`src/rtl/parking_occupancy_counter.sv`:
```
// Vehicle occupancy counter fed by the entry/exit detector's ingreso/egreso pulses.
// Tracks the count, full/empty status, sticky error flags, a blinking full LED and BCD digits.
module parking_occupancy_counter #(
  parameter int CAPACITY  = 20,
  parameter int WIDTH     = 7,
  parameter int BLINK_DIV = 25_000_000
) (
  input  logic             clk,
  input  logic             reset,
  input  logic             ingreso,
  input  logic             egreso,
  input  logic             clear,
  output logic [WIDTH-1:0] count,
  output logic             full,
  output logic             empty,
  output logic             overflow,
  output logic             underflow,
  output logic             full_led,
  output logic [3:0]       bcd_tens,
  output logic [3:0]       bcd_units
);

  localparam logic [WIDTH-1:0] CAP        = WIDTH'(CAPACITY);
  localparam int               BW         = (BLINK_DIV > 1) ? $clog2(BLINK_DIV) : 1;
  localparam logic [BW-1:0]    BLINK_LAST = BW'(BLINK_DIV - 1);

  logic             ingreso_d;
  logic             egreso_d;
  logic             entry_ev;
  logic             exit_ev;
  logic [WIDTH-1:0] count_next;
  logic             overflow_next;
  logic             underflow_next;
  logic [3:0]       tens_next;
  logic [3:0]       units_next;
  logic [BW-1:0]    blink_cnt;
  logic             blink_phase;

  // Rising-edge detection: a level held for many cycles yields one event.
  always_ff @(posedge clk or posedge reset) begin
    if (reset) begin
      ingreso_d <= 1'b0;
      egreso_d  <= 1'b0;
    end else begin
      ingreso_d <= ingreso;
      egreso_d  <= egreso;
    end
  end

  always_comb begin
    entry_ev = ingreso & ~ingreso_d;
    exit_ev  = egreso & ~egreso_d;
  end

  // The BCD digits step alongside the count (+/-1 with carry/borrow), so they
  // always hold count/10 and count%10 without a divider.
  always_comb begin
    count_next     = count;
    overflow_next  = overflow;
    underflow_next = underflow;
    tens_next      = bcd_tens;
    units_next     = bcd_units;
    if (clear) begin
      count_next     = '0;
      overflow_next  = 1'b0;
      underflow_next = 1'b0;
      tens_next      = 4'd0;
      units_next     = 4'd0;
    end else if (entry_ev && !exit_ev) begin
      if (count < CAP) begin
        count_next = count + 1'b1;
        if (bcd_units == 4'd9) begin
          units_next = 4'd0;
          tens_next  = bcd_tens + 4'd1;
        end else begin
          units_next = bcd_units + 4'd1;
        end
      end else begin
        overflow_next = 1'b1;
      end
    end else if (exit_ev && !entry_ev) begin
      if (count != '0) begin
        count_next = count - 1'b1;
        if (bcd_units == 4'd0) begin
          units_next = 4'd9;
          tens_next  = bcd_tens - 4'd1;
        end else begin
          units_next = bcd_units - 4'd1;
        end
      end else begin
        underflow_next = 1'b1;
      end
    end
  end

  always_ff @(posedge clk or posedge reset) begin
    if (reset) begin
      count     <= '0;
      overflow  <= 1'b0;
      underflow <= 1'b0;
      bcd_tens  <= 4'd0;
      bcd_units <= 4'd0;
    end else begin
      count     <= count_next;
      overflow  <= overflow_next;
      underflow <= underflow_next;
      bcd_tens  <= tens_next;
      bcd_units <= units_next;
    end
  end

  always_comb begin
    full  = (count == CAP);
    empty = (count == '0);
  end

  // Phase idles at 1 so the LED lights in the very cycle full rises.
  always_ff @(posedge clk or posedge reset) begin
    if (reset) begin
      blink_cnt   <= '0;
      blink_phase <= 1'b1;
    end else if (!full) begin
      blink_cnt   <= '0;
      blink_phase <= 1'b1;
    end else if (blink_cnt == BLINK_LAST) begin
      blink_cnt   <= '0;
      blink_phase <= ~blink_phase;
    end else begin
      blink_cnt   <= blink_cnt + 1'b1;
    end
  end

  always_comb full_led = full & blink_phase;

endmodule
```
`config.mk`:
```
export PLATFORM = ihp-sg13g2
export DESIGN_NAME = parking_occupancy_counter
export DESIGN_NICKNAME = d
export VERILOG_FILES = /design/src/rtl/parking_occupancy_counter.sv
export SDC_FILE = /design/constraint.sdc
export NUM_CORES = 1
export LEC_CHECK = 0
export ABC_AREA = 1
export BUFFER_PORTS_ARGS = -buffer_cell sg13g2_buf_4
export CAP_MARGIN = 25
export CORE_AREA = 25 25 147 150
export CTS_CLUSTER_DIAMETER = 80
export DETAILED_ROUTE_END_ITERATION = 12
export DIE_AREA = 0 0 172 175
export PLACE_DENSITY = 0.5
export SETUP_SLACK_MARGIN = 0.5
export SLEW_MARGIN = 5
export SYNTH_ARGS = -nofsm -noshare
export SYNTH_HDL_FRONTEND = slang
export SYNTH_SLANG_ARGS = --single-unit
```
`constraint.sdc`:
```
create_clock -name clk -period 1.72 [get_ports clk]
set_input_delay 0.258 -clock clk [delete_from_list [all_inputs] [get_ports clk]]
set_output_delay 0.258 -clock clk [all_outputs]
set_load 0.02 [all_outputs]
```
Word-level counts from Yosys, hierarchy flattened
Cells that the tools add are included.

word-level totals
  register bits = 45
  latch bits = 0
  memory bits (writable) = 0
  bits in read-only memories = 0
  input port bits = 5
  output and inout port bits = 20
  word-level logic and storage cells = 78
  memories = 0

operators by class
  add/subtract/negate cells = 7
  multipliers = 0
  divide/modulo/power cells = 0
  order comparisons = 1
  equal/unequal tests = 9
  shift operators = 0
  muxes and demuxes = 30
  bitwise gates (word level) = 6
  reduce and logical (&&, ||, !) cells = 16

operator list
  kind                     number
  $mux W4                  14
  $mux W25                 2
  $mux W7                  5
  $add A25 B1 Y25 const B  1
  $eq A25 B25 Y1 const B   1
  $mux W1                  9
  $reduce_bool A3 Y1       3
  $add A4 B1 Y4 const B    2
  $sub A4 B1 Y4 const B    2
  $add A7 B1 Y7 const B    1
  $eq A7 B5 Y1 const B     1
  $logic_not A7 Y1         1
  $lt A7 B5 Y1 const B     1
  $reduce_bool A7 Y1       1
  $sub A7 B1 Y7 const B    1
  $ne A2 B2 Y1 const B     3
  $ne A3 B2 Y1 const B     2
  $reduce_and A3 Y1        2
  $reduce_and A5 Y1        1
  $eq A4 B4 Y1 const B     1
  $logic_not A4 Y1         1
  $reduce_bool A2 Y1       2
  $and A1 B1 Y1            3
  $not A1 Y1               3
  4 further kinds          6

Depth between registers and ports, before layout
Gate-level depths: netlist (run 1).

  depth in word-level cells = 7
  gate-level depth with buffers = 14
  depth with buffers taken out = 14

Least setup slack after synthesis (run 1)
Ideal clock, no wire load.

  path type = reg2reg
  start = register blink_cnt[0]
  end = register blink_cnt[24]
  library setup time = 0.119 ns
  arrival = 1.622 ns
  data required time = 1.601 ns
  setup slack = -0.022 ns
  cell stages (with the launch flop) = 12
  path buffers = 0
  clock period less this slack = 1.742 ns
  cell sequence = dfrbpq_1 > nand2_2 > nor3_2 > nand4_1 > nor3_2 > nand4_1 > nor3_2 > nand3_1 > nor3_2 > nand2_2 > nand2_2 > nor2b_2

on the way
  cells in the longest elaborated chain, start to end = 3
  elaborated cells on any way between the ends = 4
  classes of those cells = 1 x add/sub; 1 x eq/ne; 2 x mux

ends and longest elaborated chain
  element                                            RTL line  text
  start, declared                                    36        logic [BW-1:0] blink_cnt;
  start signal, assigned                             129       blink_cnt <= blink_cnt + 1'b1;
  $add A25 B1 Y25 or $eq A25 B25 Y1 (tied branches)  129, 125
  $mux W25 (*)                                       125       end else if (blink_cnt == BLINK_LAST) begin
  $mux W25 (*)                                       122       end else if (!full) begin

Mark *: on every way between the ends. The rest lies on a longest branch, timed or not.
A chain may end at the register's enable or synchronous reset.

Worst setup path after layout (run 1)
  start = register blink_cnt[1]
  end = register blink_cnt[24]

Same word-level chain as after synthesis.

==> flow_metrics.env, run 1 <==
export IMPL_period_share=0.8610
export IMPL_worst_slack_ns=0.2392
export IMPL_stdcell_area_um2=5951
export IMPL_syn_instance_count=303
export IMPL_required_ns=1.84
export IMPL_maxCapViolCount=0
export IMPL_metal3WireLength_um=3614
export IMPL_place_ws_ns=0.1247
export IMPL_wl_metal2_um=5042
export IMPL_setup_worst_path_end_class="flop"
export IMPL_cpMaxStageDelayCell="dfrbpq_2"
export IMPL_clock_latency_ns=0.23
export IMPL_fin_nets=435
export IMPL_initial_core_util=0.2950
export IMPL_crit_path_start_kind="flop"
export IMPL_wire_per_inst_um=20.14
export IMPL_portBuffers=24
export IMPL_track_usage=0.04034
export IMPL_grt_first_pass_wirelength_um=14010
export IMPL_grt_max_degree=9
export IMPL_antenna_cells=0
export IMPL_rsz0062_at_grt="yes"
export IMPL_synth_largest_area_cell="dfrbpq_1"
export IMPL_ys_types=24
export IMPL_hold_slack_ns=0.1205
export IMPL_dr_wl_metal4_um=103
export IMPL_ant_nets=0
export IMPL_syn_mean_instance_area_um2=14.30
export IMPL_setup_violations=0
export IMPL_critPathMaxStageDelay_ns=0.20
export IMPL_rows=32
export IMPL_yosysSeqAreaShare=0.5088
export IMPL_crit_type="reg2reg"
export IMPL_drv_fanout=0
export IMPL_dieArea_um2=30100
export IMPL_dieHeight_um=175
export IMPL_dp_cells=341
export IMPL_dr_total_vias=2256
export IMPL_reg2reg_from="blink_cnt[1]"
export IMPL_netlist_area_um2=4333
export IMPL_path_cells="nand2_2 > nor3_2 > nand4_1 > buf_2 > nor3_2 > nand4_1 > nor3_2 > nand3_1 > nor3_2 > nand2_2 > nand2_2 > nor2b_2"
export IMPL_finalNonFillerCells=435
export IMPL_status="finished clean"
export IMPL_maxSlewHeadroom=0.9059
export IMPL_min_from="ingreso"
export IMPL_p_leak_uw=0.5683
export IMPL_path_common_cell="nor3_2"
export IMPL_wl_um=8760
export IMPL_hold_path_class="in2reg"
export IMPL_cts_buffers=9
export IMPL_drtIter0Drc=120
export IMPL_period_needed_ns=1.481
export IMPL_synth_nets=308
export IMPL_yosys_top_cells_count="inv_1 (56), nor2_1 (56), dfrbpq_1 (45)"
export IMPL_clk_pin_slew_ns=0.05
export IMPL_synth_area_leaders="dfrbpq_1 (51%), nor2_1 (9.4%), inv_1 (7.0%), nand2_1 (6.2%), a21oi_1 (4.4%)"
export IMPL_clock_sinks=45
export IMPL_crit_path_max_fanout=4
export IMPL_n_fill_cell=966
export IMPL_area_growth_pct=37.35
export IMPL_crit_start="blink_cnt[1]"
export IMPL_layout_drive_gt1_share=0.3057
export IMPL_h_tree_depth=3
export IMPL_synth_top_area_frac=0.5088
export IMPL_grt_pass1_vias=2329
export IMPL_chipWidth_um=172
export IMPL_ys_flop_type="dfrbpq_1"
export IMPL_vias_per_cell=5.186
export IMPL_io_pins=25
export IMPL_cts_tree="done"
export IMPL_synth_seq_cells=45
export IMPL_overflow=0
export IMPL_fp_coreArea_um2=14690
export IMPL_firstDrtPassIters=4
export IMPL_yosys_warnings=1
export IMPL_cts_path_max_buffers=2
export IMPL_arrival_ns=1.60
export IMPL_drc=0
export IMPL_p_per_area_nw_per_um2=584.5
export IMPL_worst_pin_slew_ns=0.2359
export IMPL_root_buffer="buf_4"
export IMPL_dpl_cell_area_um2=4866
export IMPL_peakVddDrop_mv=5.749
export IMPL_slew_violations=0
export IMPL_hold_viol=0
export IMPL_fin_skew_ns=0.008887
export IMPL_fmax_ghz=0.6753
export IMPL_tap_cells=0
export IMPL_gp_congestion=0.4745
export IMPL_antenna_found_initial=0
export IMPL_dp_final_hpwl_um=5935
per-stage QoR:
stage                     power (uW)    util  setup TNS (ns)
after floorplan                 2374       -        -0.01454
after global placement          2729  0.3313               0
after detailed placement        2737  0.3313               0
after CTS                       3365  0.3806               0
after global routing            3684  0.4051               0
final                           3479  0.4051               0
path summary, 6_finish.rpt:
| path | endpoint | slack [ns] | cells past startpoint |
|---|---|---|---|
| setup / recovery | blink_cnt[24] | 0.24 | 12 |
| hold / removal | ingreso_d | 0.12 | 1 |
| setup reg to reg | blink_cnt[24] | 0.24 | 12 |
| hold reg to reg | blink_cnt[21] | 0.30 | 2 |
| max in group asynchronous | egreso_d | 0.98 | 4 |
| min in group asynchronous | count[3] | 0.27 | 2 |
metal layers:
| metal | share of wire | global-route usage |
|---|---|---|
| Metal2 | 0.58 | 0.1003 |
| Metal3 | 0.41 | 0.06446 |
| Metal5 | 0 | 0 |
| Metal4 | 0.012 | 0 |
worst max-delay path: cells and delay by family, from the launching register on:
family / cells / cell delay [ns]
AND/OR/NAND/NOR: 11 / 1.07
flip-flops: 1 / 0.20
buffers and inverters: 1 / 0.10
state kept, by name (all words and copies together), names as in the netlist, 4 cells and up:
name       count
bcd_tens       4
bcd_units      4
blink_cnt     25
count          7
what timing repair did:
item                                    4_1_cts  5_1_grt
hold buffers                                  0        0
hold endpoints to repair                      0        0
cloned                                        0        0
pin swaps                                    18       23
setup buffers                                54       24
endpoints found under the setup margin       39       44
resized for setup                            41       39
logic make-up (layout without fill, tap and decap cells):
kind of cell	after synthesis	after routing	synth area share
muxes	2	2	0.008375
AOI/OAI and AO/OA	42	42	0.09127
DFF	45	45	0.5088
and+or+nand+nor	142	142	0.2726
buffers and inverters	59	191	0.07538
xor gates and xnor gates	13	13	0.04355
area by class of cell:
type / count / area [um2] / share of cell area
flip-flops and latches: 45 / 2224 / 0.3738
multi-input cells: 199 / 1989 / 0.3341
repair buffers: 119 / 1228 / 0.2064
inverters: 56 / 333.9 / 0.05610
clock buffers: 13 / 159.7 / 0.02683
clock inverters: 3 / 16.33 / 0.002744
report_power, final:
group          internal [uW]  total [uW]  switching (uW)
logic                    599        1220             619
clock network            224         474             250
registers               1660        1790             130
total                   2480        3480             998
layout by cell type (no fill, tap or decap):
cell type  Yosys  final
a21o_1         1      1
a21oi_1       21     13
a21oi_2        0      8
a221oi_1       1      1
a22oi_1        3      3
and2_1         1      1
buf_1          3     72
buf_2          0     16
buf_4          0     35
buf_8          0      9
dfrbpq_1      45     34
dfrbpq_2       0     11
inv_1         56     47
inv_2          0     10
inv_4          0      2
mux2_1         2      2
nand2_1       37     30
nand2_2        3     10
nand2b_1       5      4
nand2b_2       0      1
nand3_1        8      8
nand3b_1       2      2
nand4_1        4      4
nor2_1        56     36
nor2_2         0     20
nor2b_2        1      3
nor3_1        14     11
nor3_2         4      7
nor4_1         5      4
nor4_2         0      1
o21ai_1       16     16
xnor2_1       11     11
xor2_1         2      2
Note: power is estimated with default switching activity, not from simulation.
==> run 2, diff against run 1 <==
ABC_CLOCK_PERIOD_IN_PS = 1720   (was default)
HOLD_SLACK_MARGIN = 0.15   (was default)
==> flow_metrics.env, run 2 (synthesized netlist as in run 1, its figures left out) <==
export IMPL_total_power_uw=3482
export IMPL_tap_cells=0
export IMPL_firstDrtPassIters=4
export IMPL_regMostFlops="blink_cnt"
export IMPL_hold_path_class="in2reg"
export IMPL_required_ns=1.84
export IMPL_ant_nets=0
export IMPL_clk_pin_slew_ns=0.05
export IMPL_final_util=0.4074
export IMPL_rows=32
export IMPL_fin_skew_ns=0.008964
export IMPL_period_needed_ns=1.481
export IMPL_chipWidth_um=172
export IMPL_cts_buffers=9
export IMPL_crit_buf_inv=1
export IMPL_dp_cells=341
export IMPL_maxCapViolCount=0
export IMPL_dp_final_hpwl_um=5935
export IMPL_hold_slack_ns=0.1994
export IMPL_setup_worst_path_end_class="flop"
export IMPL_arrival_ns=1.60
export IMPL_peakVddDrop_mv=5.752
export IMPL_path_common_cell="nor3_2"
export IMPL_track_usage=0.04044
export IMPL_drc=0
export IMPL_final_common_cell="buf_1"
export IMPL_root_buffer="buf_4"
export IMPL_antenna_cells=0
export IMPL_p_leak_uw=0.5671
export IMPL_wl_um=8786
export IMPL_fp_coreArea_um2=14690
export IMPL_critPathMaxStageDelay_ns=0.20
export IMPL_worst_pin_slew_ns=0.2379
export IMPL_path_cells="nand2_2 > nor3_2 > nand4_1 > buf_2 > nor3_2 > nand4_1 > nor3_2 > nand3_1 > nor3_2 > nand2_2 > nand2_2 > nor2b_2"
export IMPL_rsz0062_at_grt="yes"
export IMPL_clock_sinks=45
export IMPL_dieHeight_um=175
export IMPL_portBuffers=24
export IMPL_overflow=0
export IMPL_hold_viol=0
export IMPL_crit_type="reg2reg"
export IMPL_cpMaxStageDelayCell="dfrbpq_2"
export IMPL_setup_violations=0
export IMPL_crit_path_max_fanout=4
export IMPL_layout_drive_gt1_share=0.3043
export IMPL_cts_path_max_buffers=2
export IMPL_slew_violations=0
export IMPL_clock_latency_ns=0.23
export IMPL_n_fill_cell=964
export IMPL_dieArea_um2=30100
export IMPL_wire_per_inst_um=20.11
export IMPL_crit_family="simple AND/OR/NAND/NOR gates"
export IMPL_io_pins=25
export IMPL_largest_reg_flops=25
export IMPL_drv_fanout=0
export IMPL_fin_nets=437
export IMPL_area_growth_pct=38.11
export IMPL_period_share=0.8610
export IMPL_cts_tree="done"
export IMPL_gp_congestion=0.4745
export IMPL_antenna_found_initial=0
export IMPL_grt_first_pass_wirelength_um=14070
export IMPL_initial_core_util=0.2950
export IMPL_maxSlewHeadroom=0.9051
export IMPL_grt_max_degree=9
export IMPL_dr_total_vias=2278
export IMPL_grt_pass1_vias=2340
export IMPL_status="finished clean"
export IMPL_h_tree_depth=3
export IMPL_reg_top3="blink_cnt x25, count x7"
export IMPL_p_per_area_nw_per_um2=581.8
export IMPL_fmax_ghz=0.6753
export IMPL_finalSetupTns_ns=0
export IMPL_drtIter0Drc=105
export IMPL_finalNonFillerCells=437
export IMPL_crit_path_start_kind="flop"
export IMPL_vias_per_cell=5.213
export IMPL_layout_common_cells="buf_1 (72), inv_1 (47), nor2_1 (36)"
==> run 2: worst reg2reg max path: stages (launching register included) <==
cell	delay, ns
dfrbpq_2	0.20
nand2_2	0.07
nor3_2	0.09
nand4_1	0.10
buf_2	0.10
nor3_2	0.08
nand4_1	0.15
nor3_2	0.10
nand3_1	0.12
nor3_2	0.14
nand2_2	0.09
nand2_2	0.04
nor2b_2	0.09
==> run 2: final timing paths <==
kind	startpoint	slack, ns	to	cells after the start
worst min register to register	blink_cnt[21]	0.30	blink_cnt[21]	2
max in group asynchronous	reset	0.98	egreso_d	4
min in group asynchronous	reset	0.27	count[3]	2
worst max register to register	blink_cnt[1]	0.24	blink_cnt[24]	12
worst min-delay path	clear	0.20	underflow	2
worst max-delay path	blink_cnt[1]	0.24	blink_cnt[24]	12
==> run 2: cell type report <==
class,instances,area (um2),share of cell area
sequential,45,2224,0.3717
inverter,56,333.9,0.05579
clock buffer,13,159.7,0.02668
multi-input combinational,199,1989,0.3323
clock inverter,3,16.33,0.002729
timing repair buffer,121,1261,0.2107
==> run 2: timing repair <==
action | in CTS | in global routing
setup buffers | 54 | 24
endpoints found under the setup margin | 39 | 44
hold endpoints to repair | 2 | 0
gates resized for setup | 41 | 39
hold buffers | 2 | 0
pin swaps | 18 | 23
==> run 2: routing by layer <==
| metal | global-route usage | up-vias | routed length, um |
|---|---|---|---|
| Metal1 | - | 1267 | - |
| Metal2 | 0.1006 | 980 | 5066 |
| Metal3 | 0.06457 | 31 | 3607 |
| Metal4 | 0 | 0 | 112 |
| Metal5 | 0 | - | 0 |
==> run 2: per-stage QoR <==
step | setup slack (ns) | area, um2
2_1_floorplan | -0.01454 | 4422
3_3_place_gp | 0.1390 | 4866
3_5_place_dp | 0.1247 | 4866
4_1_cts | 0.2068 | 5623
5_1_grt | 0.08916 | 5984
6_report | 0.2392 | 5984
==> run 2: power breakdown <==
part | internal (uW) | switching (uW)
combinational | 602 | 619
sequential | 1660 | 130
clock | 224 | 250
==> run 3, diff against run 2 <==
CORE_AREA = 18 18 140 143   (was 25 25 147 150)
DIE_AREA = 0 0 158 161   (was 0 0 172 175)
GPL_TIMING_DRIVEN = 0   (was default)
SETUP_SLACK_MARGIN = 0.02   (was 0.5)
==> flow_metrics.env, run 3 (synthesized netlist as in run 1, its figures left out) <==
export IMPL_status="finished clean"
export IMPL_cts_path_max_buffers=2
export IMPL_clock_sinks=45
export IMPL_reg_top3="blink_cnt x25, count x7"
export IMPL_fmax_ghz=0.6553
export IMPL_setup_violations=0
export IMPL_grt_max_degree=9
export IMPL_seqPwrFrac=0.567
export IMPL_hold_viol=0
export IMPL_rsz0062_at_grt="no"
export IMPL_grt_first_pass_wirelength_um=12950
export IMPL_intPower_uw=2260
export IMPL_power_frac_comb=0.292
export IMPL_overflow=0
export IMPL_dr_wl_metal4_um=79
export IMPL_seq_area_um2=2208
export IMPL_crit_start="blink_cnt[0]"
export IMPL_netSwitchingFraction=0.2775
export IMPL_largest_reg_flops=25
export IMPL_reg2reg_from="blink_cnt[0]"
export IMPL_maxCapViolCount=0
export IMPL_dieHeight_um=161
export IMPL_worstHoldPathCells=1
export IMPL_root_buffer="buf_4"
export IMPL_fin_nets=370
export IMPL_critPathCapture="blink_cnt[24]"
export IMPL_clock_latency_ns=0.24
export IMPL_drv_fanout=0
export IMPL_clk_pin_slew_ns=0.05
export IMPL_slew_violations=0
export IMPL_drtIter0Drc=57
export IMPL_firstDrtPassIters=4
export IMPL_routed_top_layer="Metal4"
export IMPL_layout_common_cells="inv_1 (57), nor2_1 (53), dfrbpq_1 (43)"
export IMPL_dp_final_hpwl_um=5821
export IMPL_dp_cells=337
export IMPL_dr_total_vias=2075
export IMPL_setup_worst_path_end_class="flop"
export IMPL_required_ns=1.84
export IMPL_wire_per_inst_um=21.33
export IMPL_antenna_cells=0
export IMPL_vias_per_cell=5.669
export IMPL_drc=0
export IMPL_fin_skew_ns=0.007451
export IMPL_p_sw_uw=868.5
export IMPL_wl_metal2_um=4345
export IMPL_finalNonFillerCells=366
export IMPL_period_share=0.8873
export IMPL_total_power_uw=3129
export IMPL_cts_tree="done"
export IMPL_metal3WireLength_um=3383
export IMPL_hold_path_class="reg2reg"
export IMPL_regMostFlops="blink_cnt"
export IMPL_n_fill_cell=985
export IMPL_rows=32
export IMPL_tap_cells=0
export IMPL_reg2reg_depth=12
export IMPL_antenna_found_initial=0
export IMPL_cts_buffers=9
export IMPL_ant_nets=0
export IMPL_area_growth_pct=17.59
export IMPL_grt_pass1_vias=2125
export IMPL_layout_drive_gt1_share=0.1530
export IMPL_dpl_cell_area_um2=4746
export IMPL_pwr_share_clk=0.141
export IMPL_arrival_ns=1.64
export IMPL_r2r_end="blink_cnt[24]"
export IMPL_gp_congestion=0.4942
export IMPL_peakVddDrop_mv=5.283
export IMPL_chipWidth_um=158
export IMPL_final_util=0.3468
export IMPL_crit_path_start_kind="flop"
export IMPL_io_pins=25
export IMPL_p_leak_uw=0.6142
export IMPL_h_tree_depth=3
export IMPL_crit_type="reg2reg"
export IMPL_maxSlewHeadroom=0.8943
export IMPL_dieArea_um2=25440
export IMPL_portBuffers=23
export IMPL_p_per_area_nw_per_um2=614.2
export IMPL_finalSetupTns_ns=0
export IMPL_crit_path_max_fanout=4
export IMPL_multiInputGateArea_um2=1842
export IMPL_stdcell_area_um2=5095
export IMPL_worst_pin_slew_ns=0.2650
export IMPL_period_needed_ns=1.526
export IMPL_track_usage=0.04465
export IMPL_initial_core_util=0.2950
export IMPL_fp_coreArea_um2=14690
export IMPL_r2r_slack_ns=0.19
export IMPL_final_common_cell="inv_1"
export IMPL_wl_um=7807
[run 3: cell types whose count changed in the layout (fill, tap and decap cells not counted), moves of 9 or more]
cell	delta
dfrbpq_1	+9
nor2_2	-17
nor2_1	+17
dfrbpq_2	-9
buf_1	-47
inv_1	+10
buf_8	-9
buf_2	-13
[run 3: final cells by class]
type | instances | share of cell area
Buffer | 3 | 0.004274
Clock buffer | 9 | 0.02564
Clock inverter | 3 | 0.003205
Inverter | 56 | 0.06054
Multi-Input combinational cell | 199 | 0.3615
Sequential cell | 45 | 0.4334
Timing Repair Buffer | 51 | 0.1115
[run 3: worst max-delay path, cell delays in order, from the launching register on]
cell	delay [ns]
dfrbpq_2	0.20
nand2_2	0.06
nor3_2	0.09
nand4_1	0.10
buf_2	0.11
nor3_2	0.09
nand4_1	0.15
nor3_2	0.12
nand3_1	0.14
nor3_2	0.15
nand2_2	0.08
nand2_2	0.03
nor2b_2	0.09
[run 3: how the worst min path moves through the flow]
stage / to / start / slack (ns)
2_1_floorplan: blink_cnt[0] / blink_cnt[0] / 0.26
3_3_place_gp: blink_cnt[0] / blink_cnt[0] / 0.27
3_5_place_dp: blink_cnt[0] / blink_cnt[0] / 0.27
4_1_cts: blink_cnt[0] / blink_cnt[0] / 0.27
5_1_grt: underflow / clear / 0.27
6_report: blink_cnt[0] / blink_cnt[0] / 0.27
[run 3: power groups by stage]
stage               sequential, uW  clock [uW]  combinational [uW]
finish                        1770         442                 914
global route                  1800         508                1020
CTS                           1770         458                 910
detailed placement            1800           0                 897
global placement              1790           0                 880
floorplan                     1840           0                 496
[run 3: per-layer routing]
metal   GRT usage  vias up
Metal4          0        0
Metal2     0.1065      920
Metal1          -     1129
Metal3    0.07489       26
Metal5          0        -
[run 3: metrics by stage]
step / setup slack [ns] / hold WS (ns)
5_1_grt: 0.02008 / 0.2736
3_5_place_dp: -0.3845 / 0.2731
4_1_cts: 0.02273 / 0.2675
3_3_place_gp: -0.3603 / 0.2705
6_report: 0.1939 / 0.2664
2_1_floorplan: -0.02157 / 0.2579
[run 3: what timing repair did]
item	4_1_cts	5_1_grt
hold buffers	2	0
setup buffers	12	3
pin swaps	8	10
endpoints found under the hold margin	2	0
endpoints found under the setup margin	16	27
gates resized for setup	4	12
